`config.mk`:
```
export PLATFORM = ihp-sg13g2
export DESIGN_NAME = instr_issuer
export DESIGN_NICKNAME = d
export VERILOG_FILES = /design/src/rtl/risc_issue_pkg.sv /design/src/rtl/prog_ram.sv /design/src/rtl/instr_issuer.sv
export SDC_FILE = /design/constraint.sdc
export NUM_CORES = 1
export LEC_CHECK = 0
export BUFFER_PORTS_ARGS = -buffer_cell sg13g2_buf_2
export CORE_ASPECT_RATIO = 1.2
export CORE_MARGIN = 22
export CORE_UTILIZATION = 60
export CTS_BUF_LIST = sg13g2_buf_4 sg13g2_buf_8
export DETAILED_ROUTE_END_ITERATION = 12
export GPL_ROUTABILITY_DRIVEN = 1
export GPL_TIMING_DRIVEN = 0
export PLACE_DENSITY = 0.8
export SLEW_MARGIN = 10
export SYNTH_ARGS = -nofsm -noshare
export SYNTH_HDL_FRONTEND = slang
export SYNTH_SLANG_ARGS = --single-unit
```
`constraint.sdc`:
```
create_clock -name clk -period 2.95 [get_ports clk]
set_input_delay 0.4425 -clock clk [delete_from_list [all_inputs] [get_ports clk]]
set_output_delay 0.4425 -clock clk [all_outputs]
set_load 0.05 [all_outputs]
```
`src/rtl/risc_issue_pkg.sv`:
```
// Shared types and constants for the instruction issuer and its program RAM.
package risc_issue_pkg;

  localparam int INSTR_W         = 16;
  localparam int DEFAULT_TIMEOUT = 255;

  typedef enum logic [2:0] {
    S_IDLE    = 3'd0,
    S_FETCH   = 3'd1,
    S_LOAD    = 3'd2,
    S_START   = 3'd3,
    S_EXEC_LO = 3'd4,
    S_EXEC_HI = 3'd5,
    S_DONE    = 3'd6
  } issue_state_t;

endpackage

```
`src/rtl/prog_ram.sv`:
```
// Program store: DEPTH x INSTR_W, one synchronous write port and one synchronous read port.
module prog_ram
  import risc_issue_pkg::*;
#(
  parameter int DEPTH = 16,
  parameter int AW    = 4
) (
  input  logic               clk,
  input  logic               we,
  input  logic [AW-1:0]      waddr,
  input  logic [INSTR_W-1:0] wdata,
  input  logic               re,
  input  logic [AW-1:0]      raddr,
  output logic [INSTR_W-1:0] rdata
);

  logic [INSTR_W-1:0] mem_q [DEPTH];
  logic [INSTR_W-1:0] rdata_q;

  // Storage array write port.
  always_ff @(posedge clk) begin
    if (we) begin
      mem_q[waddr] <= wdata;
    end
  end

  // Read port forwards a same-cycle write so a run launched together with a write sees the new word.
  always_ff @(posedge clk) begin
    if (re) begin
      if (we && (waddr == raddr)) begin
        rdata_q <= wdata;
      end else begin
        rdata_q <= mem_q[raddr];
      end
    end
  end

  assign rdata = rdata_q;

endmodule

```
`src/rtl/instr_issuer.sv`:
```
// Issues a stored program to the cpu over the in/load/s/w handshake, one instruction at a time,
// waiting for w to drop and rise again before fetching the next word.
module instr_issuer
  import risc_issue_pkg::*;
#(
  parameter int DEPTH   = 16,
  parameter int AW      = $clog2(DEPTH),
  parameter int TIMEOUT = DEFAULT_TIMEOUT
) (
  input  logic               clk,
  input  logic               reset,
  input  logic               prog_we,
  input  logic [AW-1:0]      prog_addr,
  input  logic [INSTR_W-1:0] prog_data,
  input  logic               start,
  input  logic [AW:0]        len,
  input  logic               w,
  output logic [INSTR_W-1:0] in,
  output logic               load,
  output logic               s,
  output logic [AW-1:0]      pc,
  output logic               busy,
  output logic               done,
  output logic               err
);

  localparam int TW = $clog2(TIMEOUT + 1);
  localparam logic [TW-1:0] TMO_LAST = TW'(TIMEOUT - 1);

  issue_state_t       state_q,  state_d;
  logic [AW-1:0]      pc_q,     pc_d;
  logic [AW:0]        issued_q, issued_d;
  logic [AW:0]        len_q,    len_d;
  logic [TW-1:0]      tmo_q,    tmo_d;
  logic [INSTR_W-1:0] in_q,     in_d;
  logic               load_q,   load_d;
  logic               s_q,      s_d;
  logic               busy_q,   busy_d;
  logic               done_q,   done_d;
  logic               err_q,    err_d;

  logic               ram_we_s;
  logic               ram_re_s;
  logic [AW-1:0]      ram_raddr_s;
  logic [INSTR_W-1:0] ram_rdata_s;

  assign ram_we_s = prog_we && (state_q == S_IDLE);

  prog_ram #(
    .DEPTH (DEPTH),
    .AW    (AW)
  ) u_prog_ram (
    .clk   (clk),
    .we    (ram_we_s),
    .waddr (prog_addr),
    .wdata (prog_data),
    .re    (ram_re_s),
    .raddr (ram_raddr_s),
    .rdata (ram_rdata_s)
  );

  // Next-state, counters and registered-output values; outputs are decoded from the state being entered.
  always_comb begin
    state_d  = state_q;
    pc_d     = pc_q;
    issued_d = issued_q;
    len_d    = len_q;
    tmo_d    = tmo_q;
    in_d     = in_q;
    err_d    = err_q;

    case (state_q)
      S_IDLE: begin
        if (start) begin
          len_d    = len;
          pc_d     = '0;
          issued_d = '0;
          tmo_d    = '0;
          err_d    = 1'b0;
          state_d  = (len == '0) ? S_DONE : S_FETCH;
        end else begin
          state_d = S_IDLE;
        end
      end
      S_FETCH: begin
        in_d    = ram_rdata_s;
        state_d = S_LOAD;
      end
      S_LOAD: begin
        state_d = S_START;
      end
      S_START: begin
        tmo_d   = '0;
        state_d = S_EXEC_LO;
      end
      S_EXEC_LO: begin
        if (!w) begin
          tmo_d   = '0;
          state_d = S_EXEC_HI;
        end else if (tmo_q == TMO_LAST) begin
          err_d   = 1'b1;
          state_d = S_IDLE;
        end else begin
          tmo_d = tmo_q + {{(TW-1){1'b0}}, 1'b1};
        end
      end
      S_EXEC_HI: begin
        if (w) begin
          issued_d = issued_q + {{AW{1'b0}}, 1'b1};
          pc_d     = pc_q + {{(AW-1){1'b0}}, 1'b1};
          state_d  = (issued_d == len_q) ? S_DONE : S_FETCH;
        end else if (tmo_q == TMO_LAST) begin
          err_d   = 1'b1;
          state_d = S_IDLE;
        end else begin
          tmo_d = tmo_q + {{(TW-1){1'b0}}, 1'b1};
        end
      end
      S_DONE: begin
        state_d = S_IDLE;
      end
      default: begin
        state_d = S_IDLE;
      end
    endcase

    // The read is launched on the edge into FETCH so the word is on rdata during FETCH.
    ram_re_s    = (state_d == S_FETCH);
    ram_raddr_s = pc_d;

    load_d = (state_d == S_LOAD);
    s_d    = (state_d == S_START);
    busy_d = (state_d != S_IDLE);
    done_d = (state_d == S_DONE);
  end

  // State, counters and output registers.
  always_ff @(posedge clk or negedge reset) begin
    if (!reset) begin
      state_q  <= S_IDLE;
      pc_q     <= '0;
      issued_q <= '0;
      len_q    <= '0;
      tmo_q    <= '0;
      in_q     <= '0;
      load_q   <= 1'b0;
      s_q      <= 1'b0;
      busy_q   <= 1'b0;
      done_q   <= 1'b0;
      err_q    <= 1'b0;
    end else begin
      state_q  <= state_d;
      pc_q     <= pc_d;
      issued_q <= issued_d;
      len_q    <= len_d;
      tmo_q    <= tmo_d;
      in_q     <= in_d;
      load_q   <= load_d;
      s_q      <= s_d;
      busy_q   <= busy_d;
      done_q   <= done_d;
      err_q    <= err_d;
    end
  end

  assign in   = in_q;
  assign load = load_q;
  assign s    = s_q;
  assign pc   = pc_q;
  assign busy = busy_q;
  assign done = done_q;
  assign err  = err_q;

endmodule
```
### Word-level counts from Yosys, hierarchy flattened

Memory sizes are Yosys's and may differ from the RTL's. A register that Yosys moved wholly into a read port is not among the register bits.
Index checks and enable logic that the tools add are counted.

* register bits: 46
* RAM bits: 256
* input port bits: 30
* output and inout bits: 25
* logic and storage cells: 66
* memories: 1

Memory list
* u_prog_ram.mem_q: words 16, width 16, rd ports 1, clocked after Yosys merged registers in 1, wr ports 1, RTL line prog_ram.sv:17 `logic [INSTR_W-1:0] mem_q [DEPTH];`

* $add $sub $neg: 3
* equality and inequality tests: 15
* mux-type cells: 25
* reductions and logical operators: 11

Operators with widths (count)
* 8-bit two-way mux: 4
* 8-bit case mux with 4 select lines: 1
* 3-bit two-way mux: 6
* 3-bit case mux with 6 select lines: 1
* 3-bit by 2-bit == test with 1-bit output (second input constant): 4
* 5-bit two-way mux: 2
* 5-bit case mux with 2 select lines: 1
* 3-bit == test (second input constant): 3
* 8-bit by 1-bit adder with 8-bit output (second input constant): 1
* 8-bit == test (second input constant): 1
* 4-bit two-way mux: 2
* 2-bit inequality test (second input constant): 4
* 4-bit case mux with 2 select lines: 1
* 3-bit by 1-bit == test with 1-bit output (second input constant): 2
* 1-bit two-way mux: 6
* 3-bit AND reduction: 2
* 3-bit nonzero test: 2
* 5-bit by 1-bit adder with 5-bit output (second input constant): 1
* 5-bit == test: 1
* 5-bit logical NOT: 1
* 4-bit by 1-bit adder with 4-bit output (second input constant): 1
* 4-bit AND reduction: 1
* 4-bit nonzero test: 1
* 3-bit logical NOT: 1
* other kinds (4): 4

### Logic depth before layout (Yosys ltp)

* word-level depth: 6
* gate-level depth with buffers: 14
* gate-level depth less buffers: 8

### Hierarchy

A second synthesis with hierarchy kept.

* cell total of the unflattened synthesis: 1100
* area, all modules: 27480.4 um^2

By module, submodules not included
* prog_ram: instances 1, cells each 890, area each 23485.1 um^2, seq. area each 13325.0 um^2
* instr_issuer: instances 1, cells each 210, area each 3995.3 um^2, seq. area each 2253.5 um^2

### Worst setup path before layout

Ideal clock, no wire load.

* path kind: input to register
* start point: in w
* end point: reg u_prog_ram.rdata_q[0] (netlist: u_prog_ram.rdata[0]), read port of u_prog_ram.mem_q
* library setup time: 138 ps
* arrival: 1648 ps
* required time: 2812 ps
* path slack: 1164 ps
* stages on the path: 13
* path buffers: 5
* cell sequence: buf_8 > nand2_2 > buf_4 > or2_1 > a221oi_1 > buf_4 > nand2b_1 > nand3_1 > or3_1 > buf_4 > buf_8 > and3_1 > a221oi_1

* word-level cells in the longest chain between the ends: 3
* elaborated cells between the ends (all ways): 6
* those cells by class: eq/ne (1); mux (5)

RTL lines
* start: declaration: RTL line instr_issuer.sv:17 `input logic w,`
* 3-bit two-way mux (on tied branches): RTL line instr_issuer.sv:108, instr_issuer.sv:97
* 3-bit case mux with 6 select lines: RTL line instr_issuer.sv:72 `case (state_q)`
* 3-bit by 1-bit == test with 1-bit output: RTL line instr_issuer.sv:128 `ram_re_s = (state_d == S_FETCH);`
* end: declaration: RTL line prog_ram.sv:18 `logic [INSTR_W-1:0] rdata_q;`

Several ways; a longest one is shown, not always the timed one.
A chain may end at the register's enable or synchronous reset.

### Worst setup path in the final report

* start point: reg state_q[2]
* end point: reg u_prog_ram.rdata_q[12] (netlist: u_prog_ram.rdata[12]), read port of u_prog_ram.mem_q

* word-level cells in the longest chain between the ends: 4
* elaborated cells between the ends (all ways): 12
* those cells by class: eq/ne (6); mux (5); reduce/logical (1)

RTL lines
* start: declaration: RTL line instr_issuer.sv:30 `issue_state_t state_q, state_d;`
* start signal: assignment: RTL line instr_issuer.sv:152 `state_q <= state_d;`
* 3-bit two-way mux: RTL line instr_issuer.sv:100, instr_issuer.sv:112
* 3-bit two-way mux (on tied branches): RTL line instr_issuer.sv:108, instr_issuer.sv:97
* 3-bit case mux with 6 select lines: RTL line instr_issuer.sv:72
* 3-bit by 1-bit == test with 1-bit output: RTL line instr_issuer.sv:128

Several ways; a longest one is shown, not always the timed one.

==> results by stage <==
Layout:
- In the final layout, the multi-input gates occupy between 0.01 and 0.015 mm².
- Compared with the post-synthesis result, the final layout area differs by 13.8%.
- The most frequent standard cell in the layout excluding fill and tap cells is mux2_1.
- The count of filler cells inserted in the layout is between 2k and 3k.
- The library cells used most frequently in the layout, excluding fill and tap cells, are mux2_1, dfrbpq_1, tiehi, buf_1, nor3_1.
- The net count reported at finish is 2341.
- The core utilization of the finished layout is 0.693.
- The sequential cell area is 0.0156 mm².
- The final antenna diode count is 0.
- The layout cell share with drive strength beyond 1 is 0.0948.
- Summing all non-filler instances in the final layout gives an area of about 0.038 mm².

Route:
- Dividing the detail-routed wire length by the instance count gives roughly 39 µm.
- The first-iteration detailed-routing DRC count is 1693.
- The detailed-route wire length is 89.8 mm.
- The count of unresolved DRC violations after routing is 0.
- The first TritonRoute pass finished after 5 iterations.
- Using the TritonRoute via totals, the vias-per-cell ratio works out to 7.11.
- The via total after detailed routing is about 16k.
- The count of nets left with antenna violations once routing finished came out at 0.

Global route:
- For this run, the total global-route usage over all layers was measured as 0.151.
- The initial antenna violation count is 0.
- The wire length of the first global-routing pass is 129 mm.
- For this run the aggregate overflow at the end of global routing stands at 0.
- Entering global routing, the biggest net connects 9 pins.
- The via count of the first global-routing pass is roughly 15k.

Clocking:
- The number of hold buffers added after CTS was 0.
- The count of cells resized by post-cts repair is 1.
- The total CTS buffers is 49.
- No sink is reached through more buffers than the 3 on the longest clock path.
- Post-CTS timing repair inserted 0 buffers for setup.
- CTS saw 318 sinks.
- The cell sitting at the root of the clock tree is a buf_8.
- TritonCTS built the clock tree.
- Clock-pin slew was measured on the worst setup and hold paths at ~30 ps.
- The clock reaches the later pin of the worst-skew pair after 300 ps.
- The clock tree synthesis step divided the H-tree into 3 levels.

Floorplanning:
- The number of core rows is 67.
- The die is 301 µm tall.
- The number of placed I/O pins is 55.
- Measured along the x axis, the die boundary spans 258 µm.
- The count of inserted tapcells is 0.
- After floorplanning, the core was sized to cover 0.0541 mm².
- The area of the die is around 0.078 mm².
- The initial standard-cell utilization of the core is 0.609.

Worst hold path:
- Along the worst hold path, the cell count comes to 2.
- The end of the worst hold path is err.
- In this run the worst hold path is classified as flop to flop.
- The launch instance of the worst min-delay path is err.

Power:
- Of the total power, the share spent switching nets is 0.275.
- The standby leakage power is 1260 nW.
- In this run the power spent charging and discharging nets is around 4.5 mW.
- The share of total power dissipated in the clock network is 0.143.
- The worst voltage drop across the vdd grid is about 11 mV.
- Total power for the finished layout comes to between 15 and 20 mW.
- The internal portion of the total power is approximately 12 mW.
- Of the total power, combinational logic draws 0.292.
- The power density over the cells is 433 mW/mm².
- The share of total power in sequential cells is 0.564.

STA:
- Hold timing on the final database bottoms out at a slack of 284 ps.
- The worst path meets setup with between 150 and 200 ps of slack.
- For the pin with the worst max-slew slack, the measured transition is 437 ps.
- The worst path needs 2780 ps of the cycle, external delays included.
- The worst pin sits at a relative slew slack of 0.826.
- The number of endpoints with negative hold slack in the final report is 0.
- The number of max-slew violations in the final report was 0.
- The total of endpoints with negative setup slack in the final report is 0.
- The number of max-fanout violations in the final report was 0.
- Setup repair after global routing left no endpoint under its margin.
- Derived from the worst setup path, the maximum achievable clock frequency is 360 MHz.
- The final period utilization is 0.941.
- On the final layout, the worst clock skew is 14.3 ps.

Synth:
- The sequential share of the synthesized area is 0.473.
- The synthesized area is 0.0329 mm².
- The number of different library cells used by synthesis comes to 34.
- The gate count of the mapped netlist is 1801.
- The post-synthesis average cell area is 18.3 µm².
- Counting flops and latches in the post-synthesis netlist gives 318.
- The synthesis warning total is 1.

Place:
- Detailed placement finished with a half-perimeter wire length of 70.2 mm.
- The placed cell area is 0.0363 mm².
- The worst setup slack after placement is -25.3 ps.
- At the end of routability-driven placement, the weighted congestion stood at around 0.5.
- The number of buffers added on ports is 33.

Worst setup path:
- The signal arrival time at the worst endpoint is 2910 ps.
- The worst setup slack for register-to-register paths is 170 ps.
- The worst register-to-register path has a depth of 17.
- The critical path endpoint category is a flop.
- The peak fanout along the critical path is 8.
- The required time of the critical path is ~3100 ps.
- The kind of critical path is flop to flop.
- The kind of launch point of the worst setup path is a flop.
- The start of the worst register-to-register path is state_q[2].
- The endpoint identified for the worst register-to-register timing path is u_prog_ram.rdata[12].

Outcome:
- The flow ran to the end, and the final reports show no timing, DRC or antenna violations.

Run:
- The max-capacitance violation count is 0.
[cell usage after synthesis]
master | instances | area share
a21oi_1 | 66 | 0.018
nor4_1 | 6 | 0.0020
nor2b_2 | 1 | 0.00039
nor2_2 | 2 | 0.00066
nand3b_1 | 13 | 0.0050
nor2b_1 | 11 | 0.0030
mux2_1 | 363 | 0.20
or2_1 | 6 | 0.0017
nand2b_1 | 8 | 0.0022
xor2_1 | 7 | 0.0031
nor2_1 | 95 | 0.021
nand2_1 | 69 | 0.015
buf_2 | 75 | 0.021
buf_1 | 94 | 0.021
and3_1 | 31 | 0.012
nand4_1 | 7 | 0.0023
nor3_1 | 209 | 0.058
tiehi | 1 | 0.00022
nand2_2 | 1 | 0.00033
dfrbpq_1 | 318 | 0.47
o21ai_1 | 108 | 0.030
inv_1 | 31 | 0.0051
a221oi_1 | 47 | 0.021
a22oi_1 | 84 | 0.028
a21o_1 | 3 | 0.0012
buf_8 | 22 | 0.016
nand3_1 | 19 | 0.0052
and2_1 | 60 | 0.017
and4_1 | 3 | 0.0013
buf_4 | 30 | 0.013
xnor2_1 | 7 | 0.0031
inv_2 | 1 | 0.00022
nor3_2 | 2 | 0.00099
or3_1 | 1 | 0.00039
[power by group through the flow]
| stage | clock network, mW | registers, mW | logic [mW] |
|---|---|---|---|
| 5_1_grt | 2.45 | 9.26 | 5.06 |
| 3_3_place_gp | 0 | 9.10 | 4.26 |
| 4_1_cts | 2.30 | 9.13 | 4.63 |
| 3_5_place_dp | 0 | 9.19 | 4.59 |
| 2_1_floorplan | 0 | 9.08 | 3.15 |
| 6_report | 2.33 | 9.16 | 4.75 |
[final cells by class]
| cell class | instances | area share |
|---|---|---|
| Buffer | 221 | 0.0618 |
| Clock buffer | 49 | 0.0308 |
| Clock inverter | 1 | 0.000194 |
| Inverter | 32 | 0.00469 |
| Multi-Input combinational cell | 1229 | 0.396 |
| Sequential cell | 318 | 0.415 |
| Tie cell | 272 | 0.0526 |
| Timing Repair Buffer | 188 | 0.0381 |
[worst max-delay path: stages (launching register included)]
cell and delay [ps]:
dfrbpq_1 190, buf_8 80, buf_1 130, nand3b_1 80, buf_4 110, or2_1 90
buf_8 100, buf_8 80, buf_2 190, buf_8 140, buf_2 190, buf_2 150
buf_1 210, nand2_1 100, a221oi_1 270, o21ai_1 160, and3_1 170, a221oi_1 190
[layer usage]
layer / GRT usage / routed length [µm] / up-vias
Metal4: 0.0288 / 10700 / 44
Metal5: 0.000719 / 411 / -
Metal1: - / - / 7469
Metal3: 0.218 / 36600 / 1186
Metal2: 0.378 / 42000 / 7719
[stage by stage]
step	std cells	TNS, ps
5_1_grt	2310	0
3_5_place_dp	2260	-25.3
4_1_cts	2310	0
3_3_place_gp	2105	0
6_report	2310	0
2_1_floorplan	2072	0
[cell families (layout without fill, tap and decap cells)]
logic type,Yosys count,after routing,share of synthesized area
buf+inv,253,491,0.0757
flops,318,318,0.473
compound gates,308,308,0.0974
xor+xnor,14,14,0.00617
simple gates,544,544,0.148
other cells,1,272,0.000220
mux,363,363,0.200
[flip-flops by register name, indices dropped and copies added, names as in the netlist, 3 cells and up]
| name | count |
|---|---|
| u_prog_ram.rdata | 16 |
| len_q | 5 |
| pc | 4 |
| tmo_q | 8 |
| state_q | 3 |
| u_prog_ram.mem_q | 256 |
| issued_q | 5 |
| in | 16 |
[worst max path at each step]
| stage | slack, ps | from | endpoint | depth (start not counted) |
|---|---|---|---|---|
| 2_1_floorplan | 1160 | w | u_prog_ram.rdata[0] | 13 |
| 3_3_place_gp | 770 | start | u_prog_ram.rdata[12] | 12 |
| 3_5_place_dp | -30 | w | u_prog_ram.rdata[12] | 15 |
| 4_1_cts | 120 | state_q[2] | u_prog_ram.rdata[12] | 17 |
| 5_1_grt | 70 | state_q[2] | u_prog_ram.rdata[12] | 17 |
| 6_report | 170 | state_q[2] | u_prog_ram.rdata[12] | 17 |
(Power assumes the default switching activity.)
